**src/rtl/onehot_reduce_ctrl.sv**
```systemverilog
// rtl/onehot_reduce_ctrl.sv - reduces a 4-bit mask to its highest set bit by repeated lowest-bit clearing
//
// Purpose:
//   On an accepted start the 4-bit data_in is captured. The FSM then clears
//   the lowest set bit one step at a time until a single bit is left, and
//   reports that bit as a one-hot result together with its binary index.
//   A zero mask is reported with an err pulse instead.
//
// Ports:
//   clk       rising-edge clock for all state
//   rst       asynchronous, active-high reset
//   start     request to reduce data_in; only sampled while ready=1
//   data_in   candidate mask, captured on an accepted start
//   ready     high only in IDLE
//   busy      high in CHECK and STEP
//   done      one-cycle pulse when result/index become valid
//   err       one-cycle pulse for a zero mask
//   result    one-hot result, held until the next accepted start
//   index     binary position of the result bit, held with result
//   iter_cnt  reduction steps performed, held with result
//
// Configuration:
//   ONEHOT_ITER_COUNT_EN  when defined the step counter is built; otherwise
//                         iter_cnt is tied to zero and no counter exists.

module onehot_reduce_ctrl (
  input  logic       clk,
  input  logic       rst,
  input  logic       start,
  input  logic [3:0] data_in,
  output logic       ready,
  output logic       busy,
  output logic       done,
  output logic       err,
  output logic [3:0] result,
  output logic [1:0] index,
  output logic [2:0] iter_cnt
);

  typedef enum logic [2:0] {
    S_IDLE  = 3'd0,
    S_CHECK = 3'd1,
    S_STEP  = 3'd2,
    S_DONE  = 3'd3,
    S_ERR   = 3'd4
  } state_t;

  state_t     state;
  logic [3:0] mask;
  logic       mask_zero;
  logic       mask_onehot;

  // m & (m-1) clears the lowest set bit; it is zero exactly when m has at
  // most one bit set.
  assign mask_zero   = (mask == 4'd0);
  assign mask_onehot = !mask_zero && ((mask & (mask - 4'd1)) == 4'd0);

  assign ready = (state == S_IDLE);

  function automatic logic [1:0] encode(input logic [3:0] m);
    logic [1:0] pos;
    pos = 2'd0;
    for (int i = 0; i < 4; i++) begin
      if (m[i]) pos = 2'(i);
    end
    return pos;
  endfunction

  always_ff @(posedge clk or posedge rst) begin
    if (rst) begin
      state  <= S_IDLE;
      mask   <= 4'd0;
      result <= 4'd0;
      index  <= 2'd0;
      busy   <= 1'b0;
      done   <= 1'b0;
      err    <= 1'b0;
    end else begin
      done <= 1'b0;
      err  <= 1'b0;
      case (state)
        S_IDLE: begin
          if (start) begin
            mask   <= data_in;
            result <= 4'd0;
            index  <= 2'd0;
            busy   <= 1'b1;
            state  <= S_CHECK;
          end
        end
        S_CHECK: begin
          if (mask_zero) begin
            busy  <= 1'b0;
            err   <= 1'b1;
            state <= S_ERR;
          end else if (mask_onehot) begin
            busy   <= 1'b0;
            done   <= 1'b1;
            result <= mask;
            index  <= encode(mask);
            state  <= S_DONE;
          end else begin
            state <= S_STEP;
          end
        end
        S_STEP: begin
          mask  <= mask & (mask - 4'd1);
          state <= S_CHECK;
        end
        // start is ignored here, so a start coinciding with the return to
        // IDLE is only taken on the following edge.
        S_DONE:  state <= S_IDLE;
        S_ERR:   state <= S_IDLE;
        default: begin
          busy  <= 1'b0;
          state <= S_IDLE;
        end
      endcase
    end
  end

`ifdef ONEHOT_ITER_COUNT_EN
  logic [2:0] iter_q;

  // At most three steps on a 4-bit mask, so the 3-bit counter never wraps.
  always_ff @(posedge clk or posedge rst) begin
    if (rst) begin
      iter_q <= 3'd0;
    end else if (state == S_IDLE && start) begin
      iter_q <= 3'd0;
    end else if (state == S_STEP) begin
      iter_q <= iter_q + 3'd1;
    end
  end

  assign iter_cnt = iter_q;
`else
  assign iter_cnt = 3'b000;
`endif

endmodule

```
**config.mk**
```make
export PLATFORM = ihp-sg13g2
export DESIGN_NAME = onehot_reduce_ctrl
export DESIGN_NICKNAME = d
export VERILOG_FILES = /design/src/rtl/onehot_reduce_ctrl.sv
export SDC_FILE = /design/constraint.sdc
export NUM_CORES = 1
export LEC_CHECK = 0
export BUFFER_PORTS_ARGS = -buffer_cell sg13g2_buf_2
export CELL_PAD_IN_SITES_DETAIL_PLACEMENT = 1
export CELL_PAD_IN_SITES_GLOBAL_PLACEMENT = 2
export CORE_MARGIN = 24
export CORE_UTILIZATION = 34
export CTS_CLUSTER_SIZE = 4
export DETAILED_ROUTE_END_ITERATION = 6
export MAX_ROUTING_LAYER = Metal4
export PLACE_DENSITY_LB_ADDON = 0.15
export SLEW_MARGIN = 20
export SYNTH_ARGS = -nofsm -noshare
export SYNTH_HDL_FRONTEND = slang
export SYNTH_SLANG_ARGS = --single-unit
```
**constraint.sdc**
```tcl
create_clock -name clk -period 1.1 [get_ports clk]
set_input_delay 0.11 -clock clk [delete_from_list [all_inputs] [get_ports clk]]
set_output_delay 0.11 -clock clk [all_outputs]
set_load 0.02 [all_outputs]
```
### After elaboration in Yosys (flattened, before gate mapping)

Cells that the tools add are included.

| cells by class | value |
|---|---|
| bitwise gates (word level) | 2 |
| add/subtract/negate cells | 1 |
| reductions and logical operators | 11 |
| multiplexer cells | 26 |
| equal/unequal tests | 8 |

Operators by type and width:

| cell | count |
|---|---|
| two-way mux 4 bit | 4 |
| one-hot mux 4 bit (2 select lines) | 2 |
| two-way mux 1 bit | 10 |
| two-way mux 2 bit | 5 |
| one-hot mux 3 bit (3 select lines) | 1 |
| logical NOT 4 bit | 2 |
| equality test 3 x 2 -> 1 bit, second input constant | 2 |
| two-way mux 3 bit | 2 |
| != test 2 bit, second input constant | 3 |
| bitwise AND 4 bit | 1 |
| one-hot mux 2 bit (2 select lines) | 1 |
| AND reduction 4 bit | 1 |
| nonzero test 2 bit | 2 |
| subtractor 4 x 1 -> 4 bit, second input constant | 1 |
| equality test 3 x 1 -> 1 bit, second input constant | 1 |
| equality test 3 bit, second input constant | 1 |
| logical NOT 3 bit | 1 |
| != test 3 bit, second input constant | 1 |
| one-hot mux 1 bit (3 select lines) | 1 |
| AND reduction 3 bit | 1 |
| OR reduction 3 bit | 1 |
| AND reduction 2 bit | 1 |
| logical AND 1 bit | 1 |
| logical NOT 1 bit | 1 |
| NOT 1 bit | 1 |

| storage, ports and cells | value |
|---|---|
| register bits after elaboration | 16 |
| input port bits | 7 |
| word-level logic and storage cells | 55 |
| output and inout bits | 13 |

### Depth between registers and ports, before layout

Gate-level depths: netlist (run 1).

| logic depth | value |
|---|---|
| depth in word-level cells | 7 |
| mapped depth | 6 |
| depth with buffers taken out | 4 |

### Worst setup path before layout (run 1)

Ideal clock, no wire load.

| path | value |
|---|---|
| path kind | reg2reg |
| from | reg state[0] |
| to | reg index[0] |
| required time | 0.966 ns |
| library setup time | 0.134 ns |
| arrival time | 0.763 ns |
| path buffers | 2 |
| period minus slack after synthesis | 0.897 ns |
| stages on the path, launching flop included | 7 |
| slack | 0.203 ns |
| cells stage by stage | dfrbpq_1 -> buf_8 -> nor3_2 -> nand2_2 -> buf_4 -> a22oi_1 -> a221oi_1 |

| between the ends | value |
|---|---|
| cells in the longest elaborated chain, start to end | 3 |
| elaborated cells between the ends (all ways) | 8 |
| classes of those cells | eq/ne (4); mux (1); reduce/logical (3) |

RTL lines:

| what | line | source |
|---|---|---|
| start: declaration | 48 | `state_t state;` |
| start signal: assignment | 71 | `state <= S_IDLE;` |
| start signal: assignment | 88 | `state <= S_CHECK;` |
| start signal: assignment | 95 | `state <= S_ERR;` |
| logical NOT 3 bit (*) | n/a |  |
| named net ready | 31 | `output logic ready,` |
| != test 2 bit (no source line) / nonzero test 2 bit (equally long branches) | n/a |  |
| AND reduction 4 bit (no source line) | n/a |  |
| end signal: assignment | 100 | `index <= encode(mask);` |
| end: declaration | 36 | `output logic [1:0] index,` |

Mark *: on every way through the listed nets, which the timed path passes. The rest lies on a longest branch.
A chain may end at the register's enable or synchronous reset.

### Final worst setup path (run 1)

| path | value |
|---|---|
| from | reg state[1] |
| to | reg result[2] |

| between the ends | value |
|---|---|
| cells in the longest elaborated chain, start to end | 3 |
| elaborated cells between the ends (all ways) | 8 |
| classes of those cells | eq/ne (4); mux (1); reduce/logical (3) |

RTL lines:

| what | line | source |
|---|---|---|
| equality test 3 x 1 -> 1 bit / logical NOT 3 bit (equally long branches) | 81 | `case (state)` |
| != test 2 bit (no source line) / nonzero test 2 bit (equally long branches) | n/a |  |
| AND reduction 4 bit (no source line) | n/a |  |
| end signal: assignment | 99 | `result <= mask;` |
| end: declaration | 35 | `output logic [3:0] result,` |

Several ways; a longest one is shown, not always the timed one.

==> out/summary.md, run 1 <==
In this run, the number of DRC markers left after iteration 0 of detailed routing was 35. Detailed placement finished with a half-perimeter wire length of 2480 um. Total power divided by cell area: 1410 nW/um^2.

The data arrival at the endpoint of the critical path came out at 1.04 ns. The final count of pins violating max slew is 0, and the post-synthesis to final-layout area growth is 11.0%. The final total negative setup slack is 0 ns, and the total core area is 4320 um^2.

The gate family responsible for the most delay along the worst path was simple AND/OR/NAND/NOR gates. After detailed routing, the wire length on Metal2 is 1670 um. The maximum clock frequency was 1020 MHz. Sequential cells were found to cover 50.6% of the synthesized design area. Count of nets left with antenna violations after detail routing: 0. The worst setup path is launched from a flop.

Summing internal, switching and leakage power gives 0.00242 W. The cell with the largest stage delay on the worst path was dfrbpq_1. Once the floorplan was initialized, standard cells occupied 35.8% of the core. Max-cap violations in this run came to 0. The final hold violation count was 0. Entering global routing, the biggest net connects 9 pins. The number of max-fanout violations in the final report is 0. Number of global-route vias before repair: 776. The synthesized area per cell came out at 16.1 um^2.

The logs give 20 for the top-level port count and 0 for the DRC violation count after routing. The portion of total power attributed to sequential cells came out at 53.6%. Setup repair after global routing left no endpoint under its margin. The root buffer cell chosen for the clock tree is buf_2.

Initial antenna violation count: 0. The worst setup path is of the reg -> reg kind. After layout, the worst path uses 89.2% of the clock period. The internal power is 0.00158 W. Of all nets on the critical path, the largest fanout is 8. The floorplan row count came out at 17.

Net switching is 34.9% of the power. The clock net in this run drives a total of 16 sinks. The leakage power summed over all cells was 156 nW. The run finished with clean final reports. The vias per cell is 6.08, and the total number of tap cells is 0. After clock tree synthesis, the setup repair step added 0 buffers.

The logs give 2 for the depth of the CTS H-tree and 0.000843 W for the switching power summed over all nets. For the length of routed Metal3 wiring, the log shows 1430 um. The logs give 0 for the overflow left after global routing and 120 for the post-route non-filler standard cell count. The run gives 1720 um^2 as the cell area after layout. The clock arrives with 0.00828 ns of skew. Clock latency on the worst-skew pair, taken at its later pin, is 0.19 ns. After detailed placement, the total cell area comes to 1670 um^2. Cells with a size suffix above 1 make up 21.7% of the layout. The routed wire length per instance works out to 26.0 um. Combinational logic is responsible for 37.6% of the overall power.

For the worst setup path, the data required time is 1.16 ns. In this run, the clock network consumes 8.8% of the power. The final route contains 729 vias. The number of synthesis warnings was 1. Synthesis handed over a netlist of 96 instances.

Width of the die: 115 um. The number of iterations in the first detailed-routing pass was 4. For the number of gates resized after CTS, the log shows 0.

The worst setup path is captured at a flop. Counting tap cells, the placed design contains a total of 115 instances. In this run the worst hold path is classified as in -> reg.

After detailed routing, the total wire length is 3120 um. Hold repair after CTS inserted 0 buffers. The final-stage net count is 129.

The highest ir drop seen on vdd came out at 21100 uV. The first global-routing pass estimated 4850 um of wire. At the pin with the least slew margin, the transition time is 0.242 ns. The routed design uses 21 um of Metal4 wire. The final weighted congestion of routability-driven global placement is 0.566.

In this run the tool buffered the top-level ports with 16 buffer cells. The signal on the critical path passes through nor3_2 -> nand2_2 -> buf_1 -> nand2_1 -> o21ai_1. The critical path buffer and inverter count was 1; the synthesized area was 1550 um^2. The clock passes through at most 2 buffers. The synthesized design contains 16 register bits. The die covers 13300 um^2. The relative slew slack is 90.4%, and the height of the die is 115 um. The number of clock buffers added by TritonCTS is 5. The clock edge transition at the registers on the reported setup and hold paths is 0.05 ns, and the final critical delay including setup and external delays is 0.981 ns. TritonCTS built the clock tree. The antenna diode instance count is 0, and the largest incremental delay on the critical path is 0.23 ns. Global routing used 4.72% of the available tracks across all layers.

The synthesized netlist contains 28 unique library cells. Setup violations remaining at the end of the flow were counted as 0.
## cells by family (layout without fill, tap and decap cells)
group,count (synthesis),count (layout),share of synthesized area [%]
compound gates,21,21,13.5
buf+inv,16,38,9.15
xor+xnor,1,1,0.938
simple gates,40,40,24.2
mux,1,1,1.17
other cells,1,3,0.469
flops,16,16,50.6
## routing by layer
layer | vias to the layer above | part of all wire [%] | GRT usage (%)
Metal4 | 0 | 0.67 | 0
Metal1 | 388 | - | -
Metal5 | - | 0 | -
Metal3 | 4 | 46 | 5.53
Metal2 | 337 | 54 | 8.40
## cells in the mapped netlist
master    instances  share of area, %
nand2b_1          2               1.2
nand4_1           5               3.5
nand2_2           1              0.70
nand2_1           9               4.2
a221oi_1          1              0.94
a21oi_1           3               1.8
nor2b_1           3               1.8
nor3_1            3               1.8
xor2_1            1              0.94
nor2_2            2               1.4
o21ai_1          12               7.0
a22oi_1           4               2.8
nor3_2            1               1.1
buf_2             1              0.59
or2_1             1              0.59
nand3_1           6               3.5
tielo             1              0.47
nor2_1            2              0.94
nor4_1            1              0.70
and3_1            2               1.6
mux2_1            1               1.2
buf_8             2               3.0
buf_4             1              0.94
dfrbpq_1         16                51
and2_1            2               1.2
a21oi_2           1              0.94
inv_1             9               3.2
buf_1             3               1.4
## final cells by class
cell class / instances / area (um^2)
Fill cell: 331 / 2600
Timing Repair Buffer: 24 / 203
Tie cell: 3 / 21.8
Multi-Input combinational cell: 63 / 615
Sequential cell: 16 / 784
Inverter: 9 / 49.0
Clock buffer: 5 / 45.4
## placed cells by master, fill, tap and decap left out, drive strengths merged, types with 4 or more instances in the layout
cell type and n:
a21oi 4, a22oi 4, buf 29, dfrbpq 16
inv 9, nand2 10, nand3 6, nand4 5
nor2 4, nor3 4, o21ai 12
## worst min-delay path: cells and delay by family
kind,cells,cell delay [ns]
buffers and inverters,2,0.10
AOI/OAI and AO/OA,1,0.05
## sequential cells by signal, summed over array words and instances (netlist names)
signal	count
mask	4
result	4
state	3
index	2
busy	1
done	1
err	1
## metrics by stage
step	utilization, %	worst slack [ns]	hold WS [ns]
after floorplan	-	0.203	0.220
after global placement	38.7	0.144	0.284
after detailed placement	38.7	0.140	0.288
after CTS	39.8	0.125	0.0887
after global routing	39.8	0.0271	0.0848
final	39.8	0.119	0.0976
## final timing paths
path / from / end / slack (ns) / depth (start not counted)
min in group asynchronous: rst / result[2] / 0.15 / 2
worst min-delay path: data_in[1] / mask[1] / 0.1 / 3
worst max register to register: state[1] / result[2] / 0.12 / 5
worst max-delay path: state[1] / result[2] / 0.12 / 5
worst min register to register: result[1] / result[1] / 0.30 / 2
max in group asynchronous: rst / result[1] / 0.65 / 3
## power by group through the flow
stage          registers, W  logic, W  clock network (W)
3_3_place_gp        0.00130  0.000924                  0
6_report            0.00130  0.000910           0.000212
3_5_place_dp        0.00131  0.000919                  0
4_1_cts             0.00130  0.000925           0.000220
5_1_grt             0.00133   0.00102           0.000241
2_1_floorplan       0.00133  0.000635                  0
Power figures use the tool's default switching activity.
==> run 2, diff against run 1 <==
--- a/config.mk
+++ b/config.mk
@@ -5,11 +5,13 @@
 export SDC_FILE = /design/constraint.sdc
 export NUM_CORES = 1
 export LEC_CHECK = 0
+export ABC_CLOCK_PERIOD_IN_PS = 1100
 export BUFFER_PORTS_ARGS = -buffer_cell sg13g2_buf_2
 export CELL_PAD_IN_SITES_DETAIL_PLACEMENT = 1
 export CELL_PAD_IN_SITES_GLOBAL_PLACEMENT = 2
 export CORE_MARGIN = 24
 export CORE_UTILIZATION = 34
+export CTS_BUF_LIST = sg13g2_buf_16
 export CTS_CLUSTER_SIZE = 4
 export DETAILED_ROUTE_END_ITERATION = 6
 export MAX_ROUTING_LAYER = Metal4
==> run 2 against run 1 <==
Effect of this change: worst setup slack gained 0.019 ns; critical endpoint unchanged; final cell count is the same; sequential cell count is the same; via count grew 0.69%; sequential share of layout area shrank 4.4 points; critical path depth is the same; sequential power is essentially flat; routed wire length shrank 0.48%; register-to-register slack gained 0.02 ns; final area grew 11%; non-clock buffer count is the same; largest power group unchanged; first-iteration DRC count grew 31%; highest routed layer unchanged.
==> out/summary.md, run 2 (synthesized netlist as in run 1, its figures left out) <==
The run finished with clean final reports. The height of the die came out at 115 um (unchanged). The final count of pins violating max slew came out at 0 (unchanged). The tools report the maximum clock frequency as 1040 MHz (was 1020 MHz).

The run gives 1.11 ns (was 1.16 ns) as the worst path required time. The area taken by multi-input logic gates is 615 um^2 (unchanged), and the depth of the CTS H-tree is 2 (unchanged). The tools report the die area as 13300 um^2 (unchanged).

Number of max-fanout violations in the final report: 0 (unchanged). The run gives 734 (was 729) as the total via count after detailed routing. The run gives 129 (unchanged) as the final-stage net count. The clock insertion delay at the later pin of the skew report is 0.13 ns (was 0.19 ns). The overall routing resource usage came out at 4.60% (was 4.72%). The total power divided by cell area works out to 1620 nW/um^2 (was 1410 nW/um^2). The run gives 0 (unchanged) as the antenna diode instance count. Top flop regs: mask x4, result x4, state x3 (unchanged).

The final period utilization came out at 87.5% (was 89.2%). Kind of start point of the critical path: a flop (unchanged). The worst hold-check path type is in -> reg (unchanged). The run gives 0.00230 ns (was 0.00828 ns) as the post-route clock skew.

The total core area was 4320 um^2 (unchanged). The gate family responsible for the most delay along the worst path is simple AND/OR/NAND/NOR gates (unchanged). The relative slew slack was 90.2% (was 90.4%). The final critical delay including setup and external delays was 0.962 ns (was 0.981 ns); the post-synthesis to final-layout area growth was 22.7% (was 11.0%). The slew at the pin closest to its max-slew limit is 0.245 ns (was 0.242 ns). The post-CTS setup buffer count came out at 0 (unchanged). The vias per cell works out to 6.12 (was 6.08). The worst-case clock buffer depth was 2 (unchanged). The floorplan row count is 17 (unchanged). The kind of critical path was reg -> reg (unchanged). The first-pass GRT wire length is 4850 um (unchanged). Total area of sequential cells: 784 um^2 (unchanged). The fraction of final layout cells with drive strength greater than 1 is 21.7% (unchanged). The largest incremental delay on the critical path was 0.22 ns (was 0.23 ns). Cell-by-cell listing of the critical path: nor3_2 -> nand2_2 -> buf_1 -> nand2_1 -> o21ai_1 (unchanged).

The final hold violation count was 0 (unchanged); the maximum number of pins on one net before global-route repair was 9 (unchanged). The worst hold slack came out at 0.156 ns (was 0.0976 ns). The Metal4 routed wirelength is 49 um (was 21 um).

The number of maximum-capacitance constraint violations came out at 0 (unchanged). The logs give 1390 um (was 1430 um) for the length of routed Metal3 wiring and 115 (unchanged) for the total placed cells including tap cells. For the number of fillers in the final layout, the log shows 318 (was 331). The logs give 0 (unchanged) for the setup-violating endpoint count in the final report and 16 (unchanged) for the total number of clock tree sinks.

The master cell of the clock root buffer is buf_16 (was buf_2). For the end-of-flow core utilization, the log shows 44.0% (was 39.8%). The run gives 0 (unchanged) as the number of gates resized after CTS.

The initial antenna violation count came out at 0 (unchanged). Number of iterations in the first detailed-routing pass: 4 (unchanged). Estimated wirelength of the detail-placed design: 2480 um (unchanged).

The number of hold buffers added after cts was 0 (unchanged); the maximum fanout encountered on the critical timing path was 8 (unchanged). For the overflow left after global routing, the log shows 0 (unchanged). The run gives 0 (unchanged) as the total number of tap cells.

The Metal2 wire length is 1670 um (about the same), and the number of buffers added by the clock tree synthesis step is 5 (unchanged). Setup repair after global routing left no endpoint under its margin. Cell with the largest stage delay on the worst path: dfrbpq_1 (unchanged). The count of port buffers added during placement came out at 16 (unchanged).

The data arrival at the endpoint of the critical path was 0.97 ns (was 1.04 ns). The post-route non-filler standard cell count is 120 (unchanged). The number of global-route vias before repair is 784 (was 776). The highest ir drop seen on vdd was 38400 uV (was 21100 uV); the routed wire length per instance was 25.9 um (was 26.0 um).

The tools report the endpoint type of the worst setup path as a flop (unchanged). The top-level port count was 20 (unchanged); the final wirelength was 3110 um (was 3120 um). The width of the die was 115 um (unchanged). Critical path buffer and inverter count: 1 (unchanged).

Leakage power summed over all cells: 150 nW (was 156 nW). The effective utilization at floorplan is 35.8% (unchanged). The final weighted congestion of routability-driven global placement is 0.566 (unchanged), and the clock edge transition at the registers on the reported setup and hold paths is 0.02 ns (was 0.05 ns). Commonest cells after routing, fill and taps aside: 16 x dfrbpq_1, 16 x buf_2, 12 x o21ai_1 (was 21 x buf_2, 16 x dfrbpq_1, 12 x o21ai_1). The run gives 0 (unchanged) as the DRC violation count after routing.

TritonCTS built the clock tree. Final total negative setup slack: 0 ns (unchanged). The run gives 46 (was 35) as the initial DRC count.

For the count of nets left with antenna violations after detail routing, the log shows 0 (unchanged).
[run 2: final timing paths]
path / start / to / slack, ns / depth (start not counted)
max in group asynchronous: rst / result[1] / 0.60 / 3
hold / removal: data_in[2] / mask[2] / 0.16 / 3
hold reg to reg: result[0] / result[0] / 0.29 / 2
setup / recovery: state[1] / result[2] / 0.14 / 5
setup reg to reg: state[1] / result[2] / 0.14 / 5
min in group asynchronous: rst / result[2] / 0.21 / 2
[run 2: final cells by class]
cell class / instances / share of cell area [%]
clock buffers: 5 / 11.9
inverters: 9 / 2.58
multi-input cells: 63 / 32.4
flip-flops and latches: 16 / 41.3
tie cells: 3 / 1.15
repair buffers: 24 / 10.7
[run 2: worst min-delay path, cell delays in order]
cell and delay, ns:
buf_2 0.06, inv_1 0.03, o21ai_1 0.05
[run 2: metrics by stage]
step | total power [W] | worst slack, ns | instance area, um^2
floorplan | 0.00196 | 0.203 | 1560
global placement | 0.00223 | 0.144 | 1670
detailed placement | 0.00223 | 0.140 | 1670
CTS | 0.00311 | 0.132 | 1900
global route | 0.00324 | 0.0342 | 1900
finish | 0.00307 | 0.138 | 1900
[run 2: routing by layer]
layer   global-route usage [%]  vias to the layer above  share of wire [%]
Metal1                       -                      388                  -
Metal2                    8.27                      337                 54
Metal3                    5.24                        9                 45
Metal4                   0.102                        0                1.6
Metal5                       -                        -                  0
[run 2: power breakdown]
part           switching, W  internal [W]
registers          0.000164       0.00114
clock network      0.000200      0.000660
logic              0.000557      0.000351
